[src/rtl/lfsr_err_inject_gen.sv]
// lfsr_err_inject_gen
// XNOR-Fibonacci LFSR pseudo-random source for the error-insertion datapath.
// The state advances by STEPS shifts per enabled clock. The all-ones XNOR
// lock-up state is detected and recovered to zero. A threshold comparator on
// the low state bits produces a per-step error-fire pulse. Saturating
// counters track fired errors and lock-up recoveries.
module lfsr_err_inject_gen #(
    parameter int               WIDTH    = 32,
    parameter logic [WIDTH-1:0] TAPS     = 32'h80200003,
    parameter int               STEPS    = 1,
    parameter int               THRESH_W = 16,
    parameter int               CNT_W    = 16
) (
    input  logic                clk,
    input  logic                rst,
    input  logic                clk_en,
    input  logic                load,
    input  logic [WIDTH-1:0]    seed_in,
    input  logic [THRESH_W-1:0] threshold,
    input  logic                cnt_clr,
    output logic [WIDTH-1:0]    random_number,
    output logic                err_fire,
    output logic [CNT_W-1:0]    err_count,
    output logic                lockup,
    output logic [CNT_W-1:0]    lockup_count
);

    // Reject configurations the datapath cannot honour.
    if (WIDTH < 8) begin : g_bad_width
        $error("lfsr_err_inject_gen: WIDTH must be at least 8");
    end
    if ((STEPS < 1) || (STEPS > WIDTH)) begin : g_bad_steps
        $error("lfsr_err_inject_gen: STEPS must lie in 1..WIDTH");
    end
    if (THRESH_W > WIDTH) begin : g_bad_thresh
        $error("lfsr_err_inject_gen: THRESH_W must not exceed WIDTH");
    end
    if (TAPS == '0) begin : g_bad_taps
        $error("lfsr_err_inject_gen: TAPS must not be zero");
    end

    localparam logic [CNT_W-1:0] CNT_MAX = {CNT_W{1'b1}};
    localparam logic [CNT_W-1:0] CNT_ONE = CNT_W'(1'b1);

    // One XNOR-Fibonacci shift: feedback is the inverted parity of tapped bits.
    function automatic logic [WIDTH-1:0] lfsr_shift(input logic [WIDTH-1:0] s);
        logic fb;
        fb = ~(^(s & TAPS));
        return {s[WIDTH-2:0], fb};
    endfunction

    logic [WIDTH-1:0] state_r;
    logic             err_fire_r;
    logic [CNT_W-1:0] err_count_r;
    logic [CNT_W-1:0] lockup_count_r;

    logic [WIDTH-1:0] step_s;
    logic             fire_s;
    logic             lockup_s;
    logic             err_inc_s;
    logic             lock_inc_s;

    // Chain STEPS single shifts and evaluate the comparator on the stepped state.
    always_comb begin
        step_s = state_r;
        for (int i = 0; i < STEPS; i++) begin
            step_s = lfsr_shift(step_s);
        end
        fire_s = (step_s[THRESH_W-1:0] < threshold);
    end

    // Decode lock-up and which counter (if any) steps on this edge.
    always_comb begin
        lockup_s   = &state_r;
        err_inc_s  = 1'b0;
        lock_inc_s = 1'b0;
        if (!load && clk_en) begin
            if (lockup_s) begin
                lock_inc_s = 1'b1;
            end else begin
                err_inc_s = fire_s;
            end
        end else begin
            err_inc_s  = 1'b0;
            lock_inc_s = 1'b0;
        end
    end

    // State register and fire pulse: reset > load > step/recover > hold.
    always_ff @(posedge clk) begin
        if (rst) begin
            state_r    <= '0;
            err_fire_r <= 1'b0;
        end else begin
            err_fire_r <= 1'b0;
            if (load) begin
                state_r <= seed_in;
            end else if (clk_en) begin
                if (lockup_s) begin
                    state_r <= '0;
                end else begin
                    state_r    <= step_s;
                    err_fire_r <= fire_s;
                end
            end else begin
                state_r <= state_r;
            end
        end
    end

    // Saturating counters; a clear beats a coincident increment.
    always_ff @(posedge clk) begin
        if (rst) begin
            err_count_r    <= '0;
            lockup_count_r <= '0;
        end else if (cnt_clr) begin
            err_count_r    <= '0;
            lockup_count_r <= '0;
        end else begin
            if (err_inc_s && (err_count_r != CNT_MAX)) begin
                err_count_r <= err_count_r + CNT_ONE;
            end else begin
                err_count_r <= err_count_r;
            end
            if (lock_inc_s && (lockup_count_r != CNT_MAX)) begin
                lockup_count_r <= lockup_count_r + CNT_ONE;
            end else begin
                lockup_count_r <= lockup_count_r;
            end
        end
    end

    assign random_number = state_r;
    assign err_fire      = err_fire_r;
    assign err_count     = err_count_r;
    assign lockup        = lockup_s;
    assign lockup_count  = lockup_count_r;

endmodule

[config.mk]
export PLATFORM = asap7
export DESIGN_NAME = lfsr_err_inject_gen
export DESIGN_NICKNAME = d
export VERILOG_FILES = /design/src/rtl/lfsr_err_inject_gen.sv
export SDC_FILE = /design/constraint.sdc
export NUM_CORES = 1
export LEC_CHECK = 0
export BUFFER_PORTS_ARGS = -buffer_cell BUFx4_ASAP7_75t_R
export CAP_MARGIN = 15
export CORE_UTILIZATION = 58
export CORNER = TC
export DETAILED_ROUTE_END_ITERATION = 8
export PLACE_DENSITY_LB_ADDON = 0.25
export SETUP_SLACK_MARGIN = 15.0
export SYNTH_ARGS = -nofsm -noshare
export SYNTH_HDL_FRONTEND = slang
export SYNTH_SLANG_ARGS = --single-unit
[constraint.sdc]
# times in ps, capacitances in fF
create_clock -name clk -period 1130 [get_ports clk]
set_clock_uncertainty 10 [all_clocks]
set_input_delay 56.5 -clock clk [delete_from_list [all_inputs] [get_ports clk]]
set_output_delay 56.5 -clock clk [all_outputs]
set_load 5 [all_outputs]
# == Word-level counts from Yosys, hierarchy flattened ==
# Index checks and enable logic that the tools add are counted.
# classes
n_eq_ne,2
reduce_logical,9
n_addsub,2
n_bitwise,2
n_mux,7
order_cmp,1
# ops
cell,count
$mux W32,3
$add A16 B1 Y16 const B,2
$ne A16 B16 Y1 const B,2
$reduce_and A32 Y1,1
$reduce_xor A32 Y1,1
$lt A16 B16 Y1,1
$mux W1,4
$logic_and A1 B1 Y1,3
$reduce_or A3 Y1,1
$not A1 Y1,2
$reduce_bool A2 Y1,1
$reduce_or A2 Y1,1
$logic_not A1 Y1,1
# word_totals
inputBits,53
output_inout_bits,66
wordCells,27
register_bits,65

# == Longest topological paths before layout ==
# Gate-level depths: netlist of run 1.
# depth
depth_word,6
ltp_mapped,10
mapped_depth_nobuf,7

# == Worst setup path after synthesis of run 1 ==
# OpenSTA, ideal clock, no wires.
# synth_path
path_type,reg2reg
startpoint,register state_r[12] (netlist: random_number[12])
endpoint,register lockup_count_r[8] (netlist: lockup_count[8])
setup_ps,20.2
synth_period_minus_slack_ps,380.3
stages_incl_launch_ff,8
t_required_ps,1099.8
path_slack_ps,749.7
arrival_time_ps,350.1
n_path_buf,0
path_cell_list,DFFHQNx1 OR4x1 OR5x1 OR5x2 OR3x2 OR4x1 NAND2x1 AND3x2
# synth_between
elab_chain_cells,4
# synth_rtl
element,line,rtl
from (decl),52,logic [WIDTH-1:0] state_r;
from (signal assigned),97,state_r <= seed_in;
from (signal assigned),102,state_r <= step_s;
from (signal assigned),106,state_r <= state_r;
$reduce_and A32 Y1,74,lockup_s = &state_r;
$mux W1,78,if (lockup_s) begin
$mux W1,77,if (!load && clk_en) begin
$logic_and A1 B1 Y1,125,if (lock_inc_s && (lockup_count_r != CNT_MAX)) begin
to (signal assigned),126,lockup_count_r <= lockup_count_r + CNT_ONE;
to (signal assigned),128,lockup_count_r <= lockup_count_r;
to (decl),55,logic [CNT_W-1:0] lockup_count_r;
# No other way between the ends.
# A chain may end at the register's enable or synchronous reset.

# == Final worst setup path of run 1 ==
# layout_path
startpoint,register err_count_r[0] (netlist: err_count[0])
endpoint,register err_count_r[7] (netlist: err_count[7])
# layout_between
elab_chain_cells,2
elab_cells_between_ends,3
classes_between,1 x add/sub; 1 x eq/ne; 1 x reduce/logical
# layout_rtl
element,line,rtl
from (decl),54,logic [CNT_W-1:0] err_count_r;
from (signal assigned),121,err_count_r <= err_count_r + CNT_ONE;
from (signal assigned),123,err_count_r <= err_count_r;
branches (longest 2 deep; another with $add A16 B1 Y16),--,
# Several ways; the timed one is not identified.

==> results of run 1 <==
## per-layer routing
layer | vias up | wire (um)
M4 | 72 | 119
M6 | 0 | 0
M5 | 0 | 62
M1 | 1775 | -
M7 | - | 0
M2 | 2273 | 395
M3 | 272 | 537
## state kept, by name, summed over array words and instances, names as in the netlist
name / count
lockup_count: 16
err_fire: 1
random_number: 32
err_count: 16
## cell usage in the layout (no fill, tap or decap), drive strengths merged
cell and instances:
OR3 46, NOR2 42, OR5 11, DFFHQN 65, OR2 10, XNOR2 14
OA21 2, AO22 2, OR4 15, INV 73, AND2 12, OAI21 4
NAND3 3, OA22 4, MAJ 3, OAI22 1, AND3 21, AND4 4
AO222 1, NAND2 49, OA211 37, AO21 16, OA31 1, BUF 133
XOR2 1, AOI21 5
## power groups by stage
stage | Combinational, uW | Clock [uW] | Sequential [uW]
floorplan | 21.5 | 0 | 75.3
global placement | 30.4 | 0 | 75.9
detailed placement | 30.7 | 0 | 76.0
CTS | 30.7 | 44.2 | 73.0
global route | 31.9 | 46.3 | 73.2
finish | 30.7 | 43.9 | 73.1
## metrics by stage
step / std cells / worst slack (ps)
CTS: 645 / 725
floorplan: 464 / 750
detailed placement: 629 / 688
global placement: 629 / 695
global route: 645 / 708
finish: 645 / 723
## critical path: cells and delay by family (launching register included)
| kind | cells | cell delay, ps |
|---|---|---|
| AND/OR/NAND/NOR | 5 | 220 |
| flip-flops | 1 | 71 |
| AO/OA/AOI/OAI | 2 | 87 |
## worst paths after layout
path / endpoint / slack (ps) / cells after the start
worst max-delay path: err_count[7] / 723 / 7
worst min-delay path: err_count[15] / 20 / 3
worst max register to register: err_count[7] / 723 / 7
worst min register to register: lockup_count[15] / 46 / 1
## final cells by class
type / count / share of cell area
timing repair buffer: 118 / 0.176
multi-input combinational: 304 / 0.449
clock buffer: 15 / 0.0205
inverter: 72 / 0.0460
tap: 70 / 0.0298
sequential: 65 / 0.277
clock inverter: 1 / 0.00107
## kinds of logic after synthesis
| kind of cell | after synthesis | share of synthesized area |
|---|---|---|
| AOI/OAI and AO/OA | 73 | 0.153 |
| xor gates and xnor gates | 15 | 0.0443 |
| adders and majority gates | 3 | 0.00720 |
| buffers and inverters | 95 | 0.0912 |
| DFF | 65 | 0.347 |
| and+or+nand+nor | 213 | 0.358 |
==> flow_summary_export.csv, run 1 <==
group,metric,value,unit
status,outcome,"complete, no violations",
timing,worst_slew_pin_slew,180,ps
routing,drt_iter0_drc,109,
timing,finalSetupViolCount,0,
grt,grtUsagem3,0.208,
worst_hold_path,hold_path.class,"in -> reg",
floorplanning,die-area,137,um2
floorplanning,ios,119,
floorplanning,coreArea,91.3,um2
floorplanning,rows,35,
power,p_clk_frac,0.297,
power,swShare,0.284,
grt,grt_pass1_wl,1840,um
timing,holdWs,20.4,ps
grt,grt_max_degree,66,
flow_run,cap_viol_max_count,0,
placed_design,dpl.hpwl,845,um
critical_path,worstReg2RegStart,"err_count[0]",
timing,timing.final.crit_share,0.360,
timing,timing.final.crit_period,407,ps
placed_design,gp_congestion,0.542,
floorplanning,start_util,0.599,
timing,grt_setup_unrepaired,"no",
layout,drive_above_1_share,0.395,
floorplanning,chipHeight,11.7,um
routing,drc,0,
grt,grt_pass1_vias,4295,
critical_path,worstSetupStartpointType,"flip-flop",
logic_synthesis,syn_area_per_cell,0.118,um2
logic_synthesis,synth_area,54.7,um2
logic_synthesis,seq_area_frac_synth,0.347,
floorplanning,die_x,11.7,um
logic_synthesis,synth_commonest_cells,"72 x INVx1, 65 x DFFHQNx1, 49 x NAND2x1",
layout,diodes,0,
routing,routedWlPerCell,1.73,um
logic_synthesis,ys_dominant_reg_cell,"DFFHQNx1",
grt,grt_use_m4,0.0479,
layout,multi_input_area,30.7,um2
power,pwr-share-comb,0.208,
timing,fmax,2.46,GHz
critical_path,path_cells,"OR4x1, OR5x1, OR3x1, OA211x2, OA21x2, NAND3x1, AND3x1",
critical_path,crit_required,1170,ps
clock_network,ctsResizeCount,0,
timing,slew_headroom,0.439,
grt,busiest_layer,"M3",
timing,hold_viol_final,0,
layout,fin_util,0.749,
critical_path,cp_max_fo,26,
clock_network,cts_made_buffers,9,
layout,area_growth,25.1,%
clock_network,clkTransAtPathRegs,34,ps
power,leakagePower,0.0646,uW
layout,seq_area,19.0,um2
clock_network,htreeDepth,3,
power,totalPowerFinal,148,uW
logic_synthesis,yosysMostFrequentCell,"INVx1",
placed_design,io_buffers,118,
routing,vias,4392,
routing,drt-pass1-iter-count,4,
grt,overflow,0,
logic_synthesis,ys.warnings.count,1,
logic_synthesis,synth_top_cells_by_area,"DFFHQNx1 35%, OA211x2 7.9%, NAND2x1 7.8%",
layout,stdcell_area,68.4,um2
routing,routed_wl,1110,um
worst_hold_path,min_from,"cnt_clr",
critical_path,crit_type,"reg -> reg",
clock_network,clk_latency,63,ps
clock_network,clkSinkCount,65,
power,p_int,106,uW
power,p_switching,41.9,uW
power,power_density,2160,mW/mm2
clock_network,cts-root-buf,"BUFx2",
logic_synthesis,postSynth.asyncResetShare,0,
logic_synthesis,ys_ff_latch,65,
grt,gr-usage-m2,0.199,
logic_synthesis,syn-num-nets,517,
routing,avgViaCountPerCell,6.81,
routing,drt.antenna.violating_nets,0,
power,p_seq_frac,0.495,
critical_path,end_kind,"flip-flop",
layout,nFillCells,492,
logic_synthesis,yosysTopAreaCell,"DFFHQNx1",
logic_synthesis,synth_cell_types,35,
clock_network,cts_tree,"done",
clock_network,holdBufCountCts,0,
critical_path,slowest_stage,"DFFHQNx1",
layout,nNetsFinal,623,
clock_network,clockBufferDepth,2,
power,ir_drop,0.709,mV
clock_network,cts_setup_buffers,0,
timing,maxSlewViolCount,0,
logic_synthesis,synthCells,464,
logic_synthesis,synth_top_area_frac,0.347,
placed_design,placed_cell_area,66.9,um2
critical_path,startpoint,"err_count[0]",
critical_path,worst_path_largest_cell_delay,71,ps
critical_path,worstPathArrival,447,ps
grt,grtUsageTotal,0.101,
timing,tns,0,ps
Note: power is estimated with default switching activity, not from simulation.
==> run 2, diff against run 1 <==
--- a/config.mk
+++ b/config.mk
@@ -7,7 +7,7 @@
 export LEC_CHECK = 0
 export BUFFER_PORTS_ARGS = -buffer_cell BUFx4_ASAP7_75t_R
 export CAP_MARGIN = 15
-export CORE_UTILIZATION = 58
+export CORE_UTILIZATION = 49
 export CORNER = TC
 export DETAILED_ROUTE_END_ITERATION = 8
 export PLACE_DENSITY_LB_ADDON = 0.25
==> constraint.sdc (replaced) <==
# times in ps, capacitances in fF
create_clock -name clk -period 330 [get_ports clk]
set_clock_uncertainty 10 [all_clocks]
set_input_delay 16.5 -clock clk [delete_from_list [all_inputs] [get_ports clk]]
set_output_delay 16.5 -clock clk [all_outputs]
set_load 5 [all_outputs]
==> flow_summary_export.csv, run 2 (synthesis gave the netlist of run 1 again) <==
group,metric,value,unit
grt,grt_max_degree,65,
grt,grt_pass1_wl,2180,um
layout,layout_commonest_cell,"BUFx4",
power,leakagePower,0.0877,uW
layout,layoutNonFillerInstCount,798,
timing,timing.final.crit_period,367,ps
critical_path,startpoint,"random_number[11]",
layout,final_cell_mix,"117 x BUFx4, 75 x BUFx3, 71 x INVx1, 71 x BUFx2, 65 x DFFHQNx1",
layout,area_growth,52.6,%
grt,grtUsageTotal,0.101,
clock_network,cts_tree,"done",
layout,seq_area,19.0,um2
worst_hold_path,hold_path.class,"in -> reg",
clock_network,clk_latency,67,ps
floorplanning,ios,119,
clock_network,clockBufferDepth,2,
critical_path,crit_path_frequent_cell,"OR4x1",
timing,slew_headroom,0.405,
floorplanning,rows,38,
routing,drt-pass1-iter-count,2,
timing,fmax,2.72,GHz
placed_design,pre_cts_ws,-30.1,ps
placed_design,dp_cells,708,
layout,nNetsFinal,770,
floorplanning,die_x,12.6,um
floorplanning,chipHeight,12.6,um
layout,nFillCells,523,
routing,vias,5170,
layout,diodes,0,
placed_design,io_buffers,118,
placed_design,dpl.hpwl,971,um
timing,timing.final.ws_setup,-37.4,ps
clock_network,clkSinkCount,65,
power,ir_drop,4.81,mV
worst_hold_path,min_from,"seed_in[3]",
clock_network,cts_made_buffers,9,
timing,worst_slew_pin_slew,191,ps
critical_path,worstPathArrival,409,ps
critical_path,end_kind,"flip-flop",
timing,maxSlewViolCount,0,
timing,finalSetupViolCount,30,
layout,largest_reg_flops,32,
power,totalPowerFinal,625,uW
critical_path,worstSetupStartpointType,"flip-flop",
floorplanning,die-area,158,um2
routing,avgViaCountPerCell,6.48,
routing,drt.antenna.violating_nets,0,
critical_path,worst_path_largest_cell_delay,68,ps
critical_path,slowest_stage,"DFFHQNx1",
clock_network,htreeDepth,3,
routing,drc,0,
critical_path,path_cells,"OR4x1, OR5x1, OR5x2, OR3x2, OR4x1, NAND2x1, AND3x2",
flow_run,cap_viol_max_count,0,
critical_path,crit_type,"reg -> reg",
timing,timing.final.crit_share,1.11,
critical_path,cp_max_fo,3,
routing,drt_iter0_drc,97,
layout,drive_above_1_share,0.535,
status,outcome,"finished with violations",
floorplanning,coreArea,108,um2
critical_path,worstReg2RegStart,"random_number[11]",
layout,multi_input_area,32.0,um2
clock_network,clkTransAtPathRegs,38,ps
floorplanning,start_util,0.506,
critical_path,crit_required,371,ps
grt,overflow,0,
timing,hold_viol_final,0,
placed_design,gp_congestion,0.530,
timing,grt_setup_unrepaired,"yes",
power,power_density,7500,mW/mm2
status,violations,"negative setup slack",
routing,routedWlPerCell,1.68,um
clock_network,cts-root-buf,"BUFx2",
routing,routed_wl,1340,um
grt,grt_pass1_vias,4970,
-- run 2: where the power goes --
group	switching (uW)	internal (uW)
sequential	4.29	239
clock	99.4	136
combinational	66.4	80.3
total	170	455
-- run 2: layout make-up --
class	count	area share
well taps	76	0.0266
multi-input cells	306	0.384
clock inverters	3	0.00647
clock buffers	13	0.0260
flip-flops and latches	65	0.227
inverters	72	0.0381
repair buffers	263	0.292
-- run 2: metal layers --
layer	wire (um)	global-route usage	vias up	part of all wire
M7	0	0	-	0
M6	0	0	0	0
M5	55	0.0341	0	0.041
M4	149	0.0372	70	0.11
M3	654	0.211	349	0.49
M2	478	0.211	2682	0.36
M1	-	-	2069	-
-- run 2: metrics by stage --
| step | hold WS, ps | cell area (um2) | util | TNS [ps] |
|---|---|---|---|---|
| 3_3_place_gp | 46.4 | 74.7 | 0.691 | -407 |
| 3_5_place_dp | 47.1 | 74.7 | 0.691 | -501 |
| 4_1_cts | 0.137 | 82.2 | 0.761 | -631 |
| 5_1_grt | -0.407 | 83.4 | 0.772 | -969 |
| 2_1_floorplan | 25.4 | 56.2 | - | -528 |
| 6_report | 1.58 | 83.4 | 0.772 | -754 |
-- run 2: path summary, 6_finish.rpt --
check                                   endpoint  slack [ps]  depth (start not counted)
worst max-delay path             lockup_count[8]         -37                          7
worst min-delay path            random_number[3]           2                          5
worst max register to register   lockup_count[8]         -37                          7
worst min register to register     err_count[14]          45                          1
-- run 2: repair_timing --
item / CTS / global route
hold buffers: 55 / 6
setup buffers: 4 / 7
endpoints found under the hold margin: 37 / 6
resized for setup: 5 / 6
pin swaps: 24 / 43
gates cloned: 2 / 1
setup endpoints to repair: 36 / 35
-- run 2: worst max-delay path: cells and delay by family, from the launching register on --
kind             cells  cell delay, ps
flip-flops           1              68
AND/OR/NAND/NOR      7             275
==> run 3, diff against run 2 <==
--- a/config.mk
+++ b/config.mk
@@ -10,6 +10,7 @@
 export CORE_UTILIZATION = 49
 export CORNER = TC
 export DETAILED_ROUTE_END_ITERATION = 8
+export HOLD_SLACK_MARGIN = 3.0
 export PLACE_DENSITY_LB_ADDON = 0.25
 export SETUP_SLACK_MARGIN = 15.0
 export SYNTH_ARGS = -nofsm -noshare
==> flow_summary_export.csv, run 3 (synthesis gave the netlist of run 1 again) <==
group,metric,value,unit
critical_path,crit_type,"reg -> reg",
grt,grt_pass1_wl,2190,um
timing,slew_headroom,0.413,
critical_path,cp_max_fo,3,
timing,timing.final.crit_share,1.11,
power,totalPowerFinal,625,uW
timing,finalSetupViolCount,30,
clock_network,clockBufferDepth,2,
status,outcome,"finished with violations",
routing,routedWlPerCell,1.68,um
layout,drive_above_1_share,0.538,
timing,holdWs,13.1,ps
timing,hold_viol_final,0,
worst_hold_path,min_from,"cnt_clr",
floorplanning,ios,119,
clock_network,cts-root-buf,"BUFx2",
layout,diodes,0,
grt,grtUsageTotal,0.102,
routing,drc,0,
clock_network,clkTransAtPathRegs,37,ps
clock_network,clk_latency,65,ps
timing,timing.final.ws_setup,-37.1,ps
timing,timing.final.crit_period,367,ps
status,violations,"negative setup slack",
flow_run,cap_viol_max_count,0,
timing,maxSlewViolCount,0,
layout,largest_reg_flops,32,
routing,drt_iter0_drc,105,
floorplanning,rows,38,
critical_path,worstSetupStartpointType,"flip-flop",
timing,fmax,2.72,GHz
grt,grt_pass1_vias,5050,
critical_path,startpoint,"random_number[11]",
timing,grt_setup_unrepaired,"yes",
critical_path,crit_required,371,ps
routing,avgViaCountPerCell,6.44,
layout,nNetsFinal,776,
placed_design,dpl.hpwl,971,um
floorplanning,die-area,158,um2
floorplanning,chipHeight,12.6,um
power,leakagePower,0.0881,uW
routing,routed_wl,1350,um
power,power_density,7460,mW/mm2
layout,area_growth,53.4,%
layout,layout_commonest_cell,"BUFx4",
routing,vias,5181,
floorplanning,die_x,12.6,um
grt,overflow,0,
timing,tns,-741,ps
floorplanning,start_util,0.506,
placed_design,io_buffers,118,
layout,final_cell_mix,"117 x BUFx4, 77 x BUFx2, 75 x BUFx3",
timing,worst_slew_pin_slew,188,ps
placed_design,pre_cts_ws,-30.1,ps
clock_network,htreeDepth,3,
clock_network,cts_tree,"done",
worst_hold_path,hold_path.class,"in -> reg",
floorplanning,coreArea,108,um2
critical_path,worstPathArrival,408,ps
clock_network,clkSinkCount,65,
routing,drt.antenna.violating_nets,0,
critical_path,end_kind,"flip-flop",
critical_path,worstReg2RegStart,"random_number[11]",
placed_design,gp_congestion,0.530,
routing,drt-pass1-iter-count,4,
grt,grt_max_degree,65,
power,ir_drop,4.82,mV
clock_network,cts_made_buffers,9,
-- run 3: cell types whose count changed in the layout (fill, tap and decap cells not counted), sizes merged --
cell  delta
BUF      +6
-- run 3: per-stage QoR --
step                std cells  area [um2]  utilization
global placement          708        74.7        0.691
detailed placement        708        74.7        0.691
CTS                       796        83.0        0.768
finish                    804        83.9        0.776
global route              804        83.9        0.776
floorplan                 464        56.2            -
-- run 3: area by class of cell --
| type | count | area [um2] |
|---|---|---|
| clock inverter | 3 | 0.539 |
| tap | 76 | 2.22 |
| sequential | 65 | 19.0 |
| fill | 517 | 24.2 |
| multi-input combinational | 306 | 32.0 |
| clock buffer | 13 | 2.17 |
| inverter | 72 | 3.18 |
| timing repair buffer | 269 | 24.8 |
-- run 3: where the power goes --
group | switching, uW | total (uW) | internal, uW
clock | 98.1 | 234 | 136
sequential | 4.31 | 243 | 239
combinational | 66.9 | 148 | 81.2
total | 169 | 625 | 456
-- run 3: worst max-delay path, stage by stage (launching register included) --
cell,delay [ps]
DFFHQNx1,67
OR4x1,38
OR5x1,55
OR5x2,57
OR3x2,42
OR4x1,43
NAND2x1,14
AND3x2,28
-- run 3: what timing repair did --
| action | 4_1_cts | 5_1_grt |
|---|---|---|
| endpoints found under the hold margin | 37 | 1 |
| cloned | 2 | 1 |
| hold buffers | 66 | 1 |
| setup buffers | 4 | 7 |
| pin swaps | 24 | 41 |
| gates resized for setup | 5 | 6 |
| endpoints found under the setup margin | 36 | 35 |
-- run 3: per-layer routing --
metal	routed length [um]	global-route usage	share of wire	up-vias
M6	0	0	0	0
M3	676	0.216	0.50	353
M2	473	0.210	0.35	2681
M4	147	0.0397	0.11	66
M5	49	0.0326	0.036	0
M1	-	-	-	2081
M7	0	0	0	-
-- run 3: path summary, 6_finish.rpt --
path	end	slack [ps]	cells past startpoint
setup / recovery	lockup_count[8]	-37	7
hold / removal	lockup_count[15]	13	5
setup reg to reg	lockup_count[8]	-37	7
hold reg to reg	err_count[14]	45	1
